<file path="config.mk">
export PLATFORM = asap7
export DESIGN_NAME = bayer_frame_source
export DESIGN_NICKNAME = d
export VERILOG_FILES = /design/src/rtl/bayer_src_pkg.sv /design/src/rtl/bayer_pattern_gen.sv /design/src/rtl/bayer_frame_source.sv
export SDC_FILE = /design/constraint.sdc
export NUM_CORES = 1
export LEC_CHECK = 0
export BUFFER_PORTS_ARGS = -buffer_cell BUFx4_ASAP7_75t_R
export CORE_MARGIN = 1
export CORE_UTILIZATION = 57
export CORNER = BC
export CTS_CLUSTER_DIAMETER = 30
export DETAILED_ROUTE_END_ITERATION = 10
export GPL_TIMING_DRIVEN = 1
export HOLD_SLACK_MARGIN = 3.0
export PLACE_DENSITY = 0.82
export SLEW_MARGIN = 10
export SYNTH_ARGS = -nofsm -noshare
export SYNTH_HDL_FRONTEND = slang
export SYNTH_SLANG_ARGS = --single-unit
</file>
<file path="constraint.sdc">
# times in ps, capacitances in fF
create_clock -name iCLK -period 315 [get_ports iCLK]
set_input_delay 78.75 -clock iCLK [delete_from_list [all_inputs] [get_ports iCLK]]
set_output_delay 78.75 -clock iCLK [all_outputs]
set_load 1 [all_outputs]
</file>
<file path="src/rtl/bayer_src_pkg.sv">
// Shared types and constants for the synthetic Bayer frame source.
package bayer_src_pkg;

    // Frame FSM states
    typedef enum logic [1:0] {
        StIdle   = 2'd0,
        StActive = 2'd1,
        StHblank = 2'd2,
        StVblank = 2'd3
    } state_e;

    // Pattern select encodings
    localparam logic [1:0] MODE_FLAT  = 2'd0;
    localparam logic [1:0] MODE_RAMP  = 2'd1;
    localparam logic [1:0] MODE_CHECK = 2'd2;
    localparam logic [1:0] MODE_VEDGE = 2'd3;

    // Flat Bayer colour levels; a 2x2 RGGB block averages to 0x480
    localparam logic [11:0] R_FLAT = 12'h800;
    localparam logic [11:0] G_FLAT = 12'h400;
    localparam logic [11:0] B_FLAT = 12'h200;

    localparam logic [11:0] PIX_BLACK = 12'h000;
    localparam logic [11:0] PIX_WHITE = 12'hFFF;

endpackage

</file>
<file path="src/rtl/bayer_pattern_gen.sv">
// Combinational test-pattern lookup: (x, y, mode) -> 12-bit Bayer pixel.
module bayer_pattern_gen
    import bayer_src_pkg::*;
#(
    parameter int unsigned H_ACTIVE = 1280
) (
    input  logic [15:0] x,
    input  logic [15:0] y,
    input  logic [1:0]  mode,
    output logic [11:0] pixel
);

    localparam logic [15:0] X_HALF = 16'(H_ACTIVE / 2);

    // Only the row parity and bit 4 matter for the row-dependent patterns
    logic unused_y_bits;
    assign unused_y_bits = ^{y[15:5], y[3:1]};

    // Select the pattern value for the addressed pixel
    always_comb begin
        pixel = PIX_BLACK;
        unique case (mode)
            MODE_FLAT: begin
                if (!y[0] && !x[0]) begin
                    pixel = R_FLAT;
                end else if (y[0] && x[0]) begin
                    pixel = B_FLAT;
                end else begin
                    pixel = G_FLAT;
                end
            end
            MODE_RAMP:  pixel = {x[10:0], 1'b0};
            MODE_CHECK: pixel = (x[4] ^ y[4]) ? PIX_WHITE : PIX_BLACK;
            MODE_VEDGE: pixel = (x < X_HALF) ? PIX_BLACK : PIX_WHITE;
            default:    pixel = PIX_BLACK;
        endcase
    end

endmodule

</file>
<file path="src/rtl/bayer_frame_source.sv">
// Synthetic D5M capture source: free-running raw Bayer frames with
// data-valid, X/Y coordinates and a completed-frame counter.
module bayer_frame_source
    import bayer_src_pkg::*;
#(
    parameter int unsigned H_ACTIVE = 1280,
    parameter int unsigned V_ACTIVE = 960,
    parameter int unsigned H_BLANK  = 64,
    parameter int unsigned V_BLANK  = 256
) (
    input  logic        iCLK,
    input  logic        iRST,
    input  logic        iStart,
    input  logic        iStop,
    input  logic [1:0]  iMode,
    output logic [11:0] oDATA,
    output logic        oDVAL,
    output logic [15:0] oX_Cont,
    output logic [15:0] oY_Cont,
    output logic [31:0] oFrame_Cont,
    output logic        oBusy
);

    localparam int unsigned XW        = $clog2(H_ACTIVE);
    localparam int unsigned YW        = $clog2(V_ACTIVE);
    localparam int unsigned MAX_BLANK = (H_BLANK > V_BLANK) ? H_BLANK : V_BLANK;
    localparam int unsigned BW        = $clog2(MAX_BLANK + 1);

    localparam logic [XW-1:0] X_LAST  = XW'(H_ACTIVE - 1);
    localparam logic [YW-1:0] Y_LAST  = YW'(V_ACTIVE - 1);
    localparam logic [BW-1:0] HB_LAST = BW'(H_BLANK - 1);
    localparam logic [BW-1:0] VB_LAST = BW'(V_BLANK - 1);

    state_e        state_q, state_d;
    logic [XW-1:0] x_q, x_d;
    logic [YW-1:0] y_q, y_d;
    logic [BW-1:0] blank_q, blank_d;
    logic [1:0]    mode_q, mode_d;
    logic          stop_pending_q, stop_pending_d;
    logic [31:0]   frame_q, frame_d;
    logic          dval_q, dval_d;
    logic [11:0]   data_q, data_d;
    logic [11:0]   pixel;

    // Pixel for the coordinates that will be presented after this edge
    bayer_pattern_gen #(
        .H_ACTIVE (H_ACTIVE)
    ) u_pattern (
        .x     (16'(x_d)),
        .y     (16'(y_d)),
        .mode  (mode_d),
        .pixel (pixel)
    );

    // Next-state logic for the frame FSM, counters and outputs
    always_comb begin
        state_d        = state_q;
        x_d            = x_q;
        y_d            = y_q;
        blank_d        = blank_q;
        mode_d         = mode_q;
        stop_pending_d = stop_pending_q;
        frame_d        = frame_q;

        unique case (state_q)
            StIdle: begin
                // A stop request here is meaningless; start wins over stop
                stop_pending_d = 1'b0;
                if (iStart) begin
                    state_d = StActive;
                    x_d     = '0;
                    y_d     = '0;
                    mode_d  = iMode;
                end
            end
            StActive: begin
                if (iStop) begin
                    stop_pending_d = 1'b1;
                end
                if (x_q == X_LAST) begin
                    x_d     = '0;
                    blank_d = '0;
                    if (y_q == Y_LAST) begin
                        // Last row goes straight to vertical blank
                        state_d = StVblank;
                        y_d     = '0;
                        frame_d = frame_q + 32'd1;
                    end else begin
                        state_d = StHblank;
                        y_d     = y_q + YW'(1);
                    end
                end else begin
                    x_d = x_q + XW'(1);
                end
            end
            StHblank: begin
                if (iStop) begin
                    stop_pending_d = 1'b1;
                end
                if (blank_q == HB_LAST) begin
                    state_d = StActive;
                end else begin
                    blank_d = blank_q + BW'(1);
                end
            end
            StVblank: begin
                if (blank_q == VB_LAST) begin
                    // A stop arriving on the final blank cycle still ends this frame
                    if (stop_pending_q || iStop) begin
                        state_d        = StIdle;
                        stop_pending_d = 1'b0;
                    end else begin
                        state_d = StActive;
                        mode_d  = iMode;
                    end
                end else begin
                    blank_d = blank_q + BW'(1);
                    if (iStop) begin
                        stop_pending_d = 1'b1;
                    end
                end
            end
            default: begin
                state_d = StIdle;
            end
        endcase

        dval_d = (state_d == StActive);
        data_d = dval_d ? pixel : 12'h000;
    end

    // State and registered outputs with synchronous reset
    always_ff @(posedge iCLK) begin
        if (iRST) begin
            state_q        <= StIdle;
            x_q            <= '0;
            y_q            <= '0;
            blank_q        <= '0;
            mode_q         <= MODE_FLAT;
            stop_pending_q <= 1'b0;
            frame_q        <= '0;
            dval_q         <= 1'b0;
            data_q         <= '0;
        end else begin
            state_q        <= state_d;
            x_q            <= x_d;
            y_q            <= y_d;
            blank_q        <= blank_d;
            mode_q         <= mode_d;
            stop_pending_q <= stop_pending_d;
            frame_q        <= frame_d;
            dval_q         <= dval_d;
            data_q         <= data_d;
        end
    end

    assign oDATA       = data_q;
    assign oDVAL       = dval_q;
    assign oX_Cont     = 16'(x_q);
    assign oY_Cont     = 16'(y_q);
    assign oFrame_Cont = frame_q;
    assign oBusy       = (state_q != StIdle);

endmodule

</file>
==> results of run 1 <==
worst max-delay path: cells and delay by family (launching register included):
| kind | cells | cell delay [ps] |
|---|---|---|
| flip-flops | 1 | 48 |
| AND/OR/NAND/NOR | 6 | 195 |
| AO/OA/AOI/OAI | 1 | 10 |
| buffers and inverters | 1 | 22 |
layer usage:
metal  global-route usage  vias to the layer above  part of all wire
M1                      -                     1825                 -
M2                  0.190                     2397              0.35
M3                  0.200                      281              0.50
M4                 0.0402                       65             0.097
M5                 0.0290                        0             0.043
M6                      0                        0                 0
M7                      0                        -                 0
where the power goes:
part	internal [mW]	switching, mW
Sequential	0.397	0.00698
Combinational	0.0698	0.0927
Clock	0.103	0.138
Total	0.569	0.238
synth_stat cells, types with 2 or more instances:
cell type,count
INVx1,85
DFFHQNx1,80
AO21x1,39
AND3x1,34
AND2x2,29
OR3x1,28
BUFx2,26
NOR2x1,25
NAND2x1,24
OR4x1,20
OAI21x1,14
XNOR2x2,14
OR2x2,12
AOI21x1,11
OA21x2,11
OR5x1,9
AND4x1,4
OA211x2,4
OR4x2,4
AND5x1,3
AO221x1,3
OR3x4,3
AO32x1,2
AOI211x1,2
AOI221x1,2
BUFx3,2
NOR3x1,2
OR5x2,2
cell families (layout without fill, tap and decap cells):
kind of cell	Yosys count	count (layout)	synth area share
flops	80	80	0.384
compound gates	92	92	0.165
simple gates	201	201	0.310
other cells	1	11	0.000720
xor+xnor	16	16	0.0425
buf+inv	114	186	0.0977
through the flow:
| step | instances | hold slack, ps | utilization | cell area, um2 |
|---|---|---|---|---|
| 6_report | 660 | 45.0 | 0.695 | 71.2 |
| 5_1_grt | 660 | 47.5 | 0.695 | 71.2 |
| 4_1_cts | 660 | 45.8 | 0.695 | 71.2 |
| 3_5_place_dp | 644 | 43.8 | 0.679 | 69.6 |
| 3_3_place_gp | 644 | 44.3 | 0.679 | 69.6 |
| 2_1_floorplan | 514 | 41.7 | - | 61.2 |
flip-flops by register name, indices dropped and copies added (netlist names):
name and count:
blank_q 9, mode_q 2, oDATA 12, oDVAL 1, oFrame_Cont 32, state_q 2, stop_pending_q 1, x_q 11
y_q 10
path summary, 6_finish.rpt:
| kind | slack (ps) | cells past startpoint | start | to |
|---|---|---|---|---|
| setup / recovery | 30 | 8 | y_q[2]$_SDFFE_PP0P_ | oFrame_Cont[18]$_SDFFE_PP0P_ |
| hold / removal | 45 | 1 | oFrame_Cont[29]$_SDFFE_PP0P_ | oFrame_Cont[29]$_SDFFE_PP0P_ |
| setup reg to reg | 30 | 8 | y_q[2]$_SDFFE_PP0P_ | oFrame_Cont[18]$_SDFFE_PP0P_ |
| hold reg to reg | 45 | 1 | oFrame_Cont[29]$_SDFFE_PP0P_ | oFrame_Cont[29]$_SDFFE_PP0P_ |
cell type report:
type / count / area share
clock buffer: 13 / 0.0190
multi-input combinational: 309 / 0.441
inverter: 85 / 0.0522
clock inverter: 3 / 0.00348
timing repair buffer: 85 / 0.119
tie: 11 / 0.00676
sequential: 80 / 0.328
tap: 74 / 0.0303
==> impl_summary.log, run 1 <==
INFO  metric timing.critical_path.from_type = flop
INFO  metric place_ws = 31.1 ps
INFO  metric die_w = 12.3 um
INFO  metric area_of_the_mapped_netlist = 60.7 um2
INFO  metric cts.path.max_buffers = 2
INFO  metric powerDensity = 11300 mW/mm2
INFO  metric footprint_of_the_multi_input_gates = 31.4 um2
INFO  metric worstSetupPathType = flop to flop
INFO  metric synth_largest_type_area_fraction = 0.384
INFO  metric critical_path_arrival = 326 ps
INFO  metric final.setup_skew = 4.36 ps
INFO  metric drc_errors = 0
INFO  metric cts_tree = done
INFO  metric floorplan.die_area = 152 um2
INFO  metric number_of_resized_instances_in_the_post_cts_repair_step = 0
INFO  metric grt_pass1_vias = 4260
INFO  metric dr_wl_m4 = 112 um
INFO  metric first_pass_grt_wire_length = 1890 um
INFO  metric syn2layout_area_growth = 17.2%
INFO  metric postCtsSetupRepairBufs = 0
INFO  metric cp_slowest_stage_delay = 48 ps
INFO  metric crit_required = 356 ps
INFO  metric sequential_cell_area = 23.3 um2
INFO  metric most-common-layout-cells = INVx1 (85), DFFHQNx1 (80), BUFx4 (72), AO21x1 (39), AND3x1 (34)
INFO  metric port_buffers = 72
INFO  metric layout_commonest_cell = INVx1
INFO  metric yosysWarnings = 1
INFO  metric die_height = 12.3 um
INFO  metric num-fill-cells = 534
INFO  metric timing_max_transition_violations_final = 0
INFO  metric power.leakage = 47.0 nW
INFO  metric post_synthesis_cells = 504
INFO  metric pin_count_of_the_biggest_net_entering_global_routing = 31
INFO  metric fmax = 3510 MHz
INFO  metric setup_viol = 0
INFO  metric period_share = 0.906
INFO  metric tightest_slew = 61.1 ps
INFO  metric drt_first_iter_violations = 78
INFO  metric start_util = 0.593
INFO  metric max_cap_viol_count = 0
INFO  metric m3RoutedLength = 583 um
INFO  metric synth.largest_area_cell = DFFHQNx1
INFO  metric avgViaCountPerCell = 6.92
INFO  metric cp_cell_sequence = OR4x2 -> OR5x1 -> OR4x2 -> BUFx3 -> OR4x1 -> OR3x1 -> OAI21x1 -> AND3x1
INFO  metric top_ff_cell_synth = DFFHQNx1
INFO  metric grt.overflow.total = 0
INFO  metric synthesis.area_per_instance = 0.121 um2
INFO  metric overall_power_consumption = 807 uW
INFO  metric dp_hpwl = 892 um
INFO  metric status = finished clean
INFO  metric cts_root_buffer = BUFx2
INFO  metric hold_violations = 0
INFO  metric worstPathMaxFanout = 8
INFO  metric post-route-worst-setup-slack = 29.7 ps
INFO  metric place_congestion = 0.596
INFO  metric cts_sinks = 80
INFO  metric cts_hold_repair.buffers = 0
INFO  metric drtAntennaViolNets = 0
INFO  metric timing.critical_path.to_type = flop
INFO  metric detail_route.wl_per_cell = 1.75 um
INFO  metric top_level_ports = 84
INFO  metric post_synth_main_area_contributors = DFFHQNx1 (38%), INVx1 (6.1%), AO21x1 (5.6%), AND3x1 (4.9%), AND2x2 (4.2%)
INFO  metric rsz0062_at_grt = no
INFO  metric fin_tns_setup = 0 ps
INFO  metric synth.distinct_cells = 38
INFO  metric worst_vdd_drop = 0.00517 V
INFO  metric wirelength_m2 = 410 um
INFO  metric timing.slew.headroom = 0.809
INFO  metric fin_crit = 285 ps
INFO  metric number_of_iterations_in_the_first_detailed_routing_pass = 4
INFO  metric clock_latency_of_the_later_clocked_register_in_the_worst_skew_pair = 49 ps
INFO  metric h-tree-depth = 3
INFO  metric coreArea = 102 um2
INFO  metric final_net_count = 587
INFO  metric detail_route.wirelength = 1160 um
INFO  metric placement_rows = 37
INFO  metric clock_input_transition_at_the_sequential_cells_of_the_worst_setup_and_hold_paths = 29 ps
INFO  metric track_usage = 0.0941
INFO  metric synth.ff_latch_count = 80
INFO  metric num_antenna_cells = 0
INFO  metric hp-class = flop to flop
INFO  metric ys_async_sr_fraction = 0
INFO  metric critical-path-top-cell-by-count = OR4x2
INFO  metric synth_seq_area_share = 0.384
INFO  metric vias_post_dr = 4568
INFO  metric cts_made_buffers = 9
INFO  metric ratio_of_cells_with_drive_above_1_in_the_final_layout = 0.317
INFO  metric timing.critical_path.slowest_stage_cell = DFFHQNx1
(Power assumes the default switching activity.)
==> run 2: changes to the inputs <==
--- a/config.mk
+++ b/config.mk
@@ -7,7 +7,7 @@
 export LEC_CHECK = 0
 export BUFFER_PORTS_ARGS = -buffer_cell BUFx4_ASAP7_75t_R
 export CORE_MARGIN = 1
-export CORE_UTILIZATION = 57
+export CORE_UTILIZATION = 58
 export CORNER = BC
 export CTS_CLUSTER_DIAMETER = 30
 export DETAILED_ROUTE_END_ITERATION = 10
@@ -17,4 +17,6 @@
 export SLEW_MARGIN = 10
 export SYNTH_ARGS = -nofsm -noshare
 export SYNTH_HDL_FRONTEND = slang
+export SYNTH_HIERARCHICAL = 1
+export SYNTH_MINIMUM_KEEP_SIZE = 0
 export SYNTH_SLANG_ARGS = --single-unit
==> impl_summary.log, run 2 <==
INFO  metric status = finished clean
INFO  metric drc_errors = 0 (unchanged)
INFO  metric tightest_slew = 129 ps (+67.7 ps)
INFO  metric powerDensity = 10200 mW/mm2 (-10%)
INFO  metric pin_count_of_the_biggest_net_entering_global_routing = 52 (+68%)
INFO  metric grt_pass1_vias = 5498 (+29%)
INFO  metric port_buffers = 72 (unchanged)
INFO  metric worstPathMaxFanout = 12 (+4)
INFO  metric fin_tns_setup = 0 ps (unchanged)
INFO  metric cts.path.max_buffers = 2 (unchanged)
INFO  metric timing.slew.headroom = 0.598 (-0.211)
INFO  metric detail_route.wl_per_cell = 2.04 um (+16%)
INFO  metric timing.critical_path.from = x_q[5]$_SDFF_PP0_
INFO  metric coreArea = 124 um2 (+21%)
INFO  metric cts_hold_repair.buffers = 0 (unchanged)
INFO  metric power.leakage = 53.4 nW (+14%)
INFO  metric setup_viol = 0 (unchanged)
INFO  metric drtAntennaViolNets = 0 (unchanged)
INFO  metric critical_path_arrival = 348 ps (+22 ps)
INFO  metric postCtsSetupRepairBufs = 0 (unchanged)
INFO  metric hp-class = flop to flop
INFO  metric number_of_resized_instances_in_the_post_cts_repair_step = 0 (unchanged)
INFO  metric hold_violations = 0 (unchanged)
INFO  metric layout_commonest_cell = INVx1
INFO  metric worstRegToRegCells = 9 (+1)
INFO  metric most-common-layout-cells = INVx1 (87), BUFx4 (81), DFFHQNx1 (80), AO21x1 (37), OR3x1 (36)
INFO  metric rr_endpoint = oDATA[2]$_SDFF_PP0_
INFO  metric vias_post_dr = 6090 (+33%)
INFO  metric cts_tree = done
INFO  metric top_level_ports = 84 (unchanged)
INFO  metric clock_latency_of_the_later_clocked_register_in_the_worst_skew_pair = 48 ps (about the same)
INFO  metric post_synthesis_cells = 622 (+23%)
INFO  metric max_ffs_per_register = 32 (unchanged)
INFO  metric track_usage = 0.110 (+0.0158)
INFO  metric number_of_iterations_in_the_first_detailed_routing_pass = 4 (unchanged)
INFO  metric cts_made_buffers = 9 (unchanged)
INFO  metric timing_max_transition_violations_final = 0 (unchanged)
INFO  metric placement_rows = 41 (+11%)
INFO  metric floorplan.die_area = 175 um2 (+15%)
INFO  metric clock_input_transition_at_the_sequential_cells_of_the_worst_setup_and_hold_paths = 19 ps (-10 ps)
INFO  metric final.setup_skew = 3.16 ps (-1.20 ps)
INFO  metric timing.critical_path.to_type = flop
INFO  metric timing.hold.worst.start = oFrame_Cont[10]$_SDFFE_PP0P_
INFO  metric final_net_count = 693 (+18%)
INFO  metric rr_startpoint = x_q[5]$_SDFF_PP0_
INFO  metric cts_root_buffer = BUFx4
INFO  metric die_w = 13.2 um (+7.5%)
INFO  metric synthesis.area_per_instance = 0.118 um2 (-2.2%)
INFO  metric syn2layout_area_growth = 13.7%
INFO  metric drt_first_iter_violations = 158 (+100%)
INFO  metric worstSetupPathType = flop to flop
INFO  metric place_congestion = 0.544 (-8.8%)
INFO  metric ratio_of_cells_with_drive_above_1_in_the_final_layout = 0.311 (-0.00671)
INFO  metric timing.critical_path.from_type = flop
INFO  metric dp_hpwl = 1150 um (+29%)
INFO  metric grt.overflow.total = 0 (unchanged)
INFO  metric worst_vdd_drop = 0.00696 V (+35%)
INFO  metric cts_sinks = 80 (unchanged)
INFO  metric yosysWarnings = 33 (+32)
INFO  metric period_share = 0.961 (+0.0553)
INFO  metric start_util = 0.592 (about the same)
INFO  metric worst_setup_path_endpoint = oDATA[2]$_SDFF_PP0_
INFO  metric crit_required = 361 ps (+5 ps)
INFO  metric rsz0062_at_grt = no
INFO  metric area_of_the_mapped_netlist = 73.3 um2 (+21%)
INFO  metric max_cap_viol_count = 0 (unchanged)
INFO  metric first_pass_grt_wire_length = 2580 um (+36%)
INFO  metric h-tree-depth = 3 (unchanged)
INFO  metric num_antenna_cells = 0 (unchanged)
INFO  metric detail_route.wirelength = 1580 um (+36%)
INFO  metric fmax = 3300 MHz (-5.8%)
INFO  metric worst_hold_slack = 45.1 ps (+0.118 ps)
INFO  metric die_height = 13.2 um (+7.5%)
INFO  metric fin_crit = 303 ps (+17.4 ps)
INFO  metric avgViaCountPerCell = 7.87 (+14%)
INFO  metric reg2reg_slack = 12 ps (-17 ps)
run 2: per-layer routing:
metal | track usage | wire [um] | vias up | share of wire
M7 | 0 | 0 | - | 0
M6 | 0 | 0 | 0 | 0
M5 | 0.0357 | 55 | 0 | 0.035
M4 | 0.0290 | 183 | 72 | 0.12
M3 | 0.220 | 780 | 491 | 0.49
M2 | 0.252 | 558 | 3205 | 0.35
M1 | - | - | 2322 | -
run 2: where the power goes:
part / total (mW) / switching, mW / internal, mW
Combinational: 0.174 / 0.102 / 0.0719
Clock: 0.271 / 0.136 / 0.136
Sequential: 0.402 / 0.00611 / 0.396
Total: 0.848 / 0.244 / 0.604
run 2: area by class of cell:
class,instances,area (um2)
tie cells,16,0.700
fillers,666,40.4
flip-flops and latches,80,23.3
repair buffers,93,9.30
inverters,89,3.92
clock inverters,1,0.0729
clock buffers,15,1.76
well taps,82,2.39
multi-input cells,398,41.9
run 2: worst min-delay path by stage:
stage / cells after the start / endpoint
final: 1 / oFrame_Cont[10]$_SDFFE_PP0P_
after global routing: 1 / oFrame_Cont[10]$_SDFFE_PP0P_
after CTS: 1 / oFrame_Cont[10]$_SDFFE_PP0P_
after detailed placement: 1 / oFrame_Cont[4]$_SDFFE_PP0P_
after global placement: 1 / oFrame_Cont[4]$_SDFFE_PP0P_
after floorplan: 1 / oFrame_Cont[4]$_SDFFE_PP0P_
run 2: worst max-delay path, stage by stage, from the launching register on:
cell and delay [ps]:
DFFHQNx1 43, OR3x1 39, OR5x1 40, BUFx3 21
AND5x1 21, AO21x1 19, OA21x2 18, OR5x1 50
AO32x1 32, AND4x2 13
run 2: metrics by stage:
stage	setup slack, ps	cell area [um2]	total power [mW]	cells	util
3_5_place_dp	19.0	81.5	0.590	758	0.659
5_1_grt	8.90	83.3	0.868	774	0.674
4_1_cts	18.8	83.3	0.847	774	0.674
6_report	12.3	83.3	0.848	774	0.674
3_3_place_gp	22.2	81.5	0.589	758	0.659
2_1_floorplan	3.69	74.0	0.566	637	-
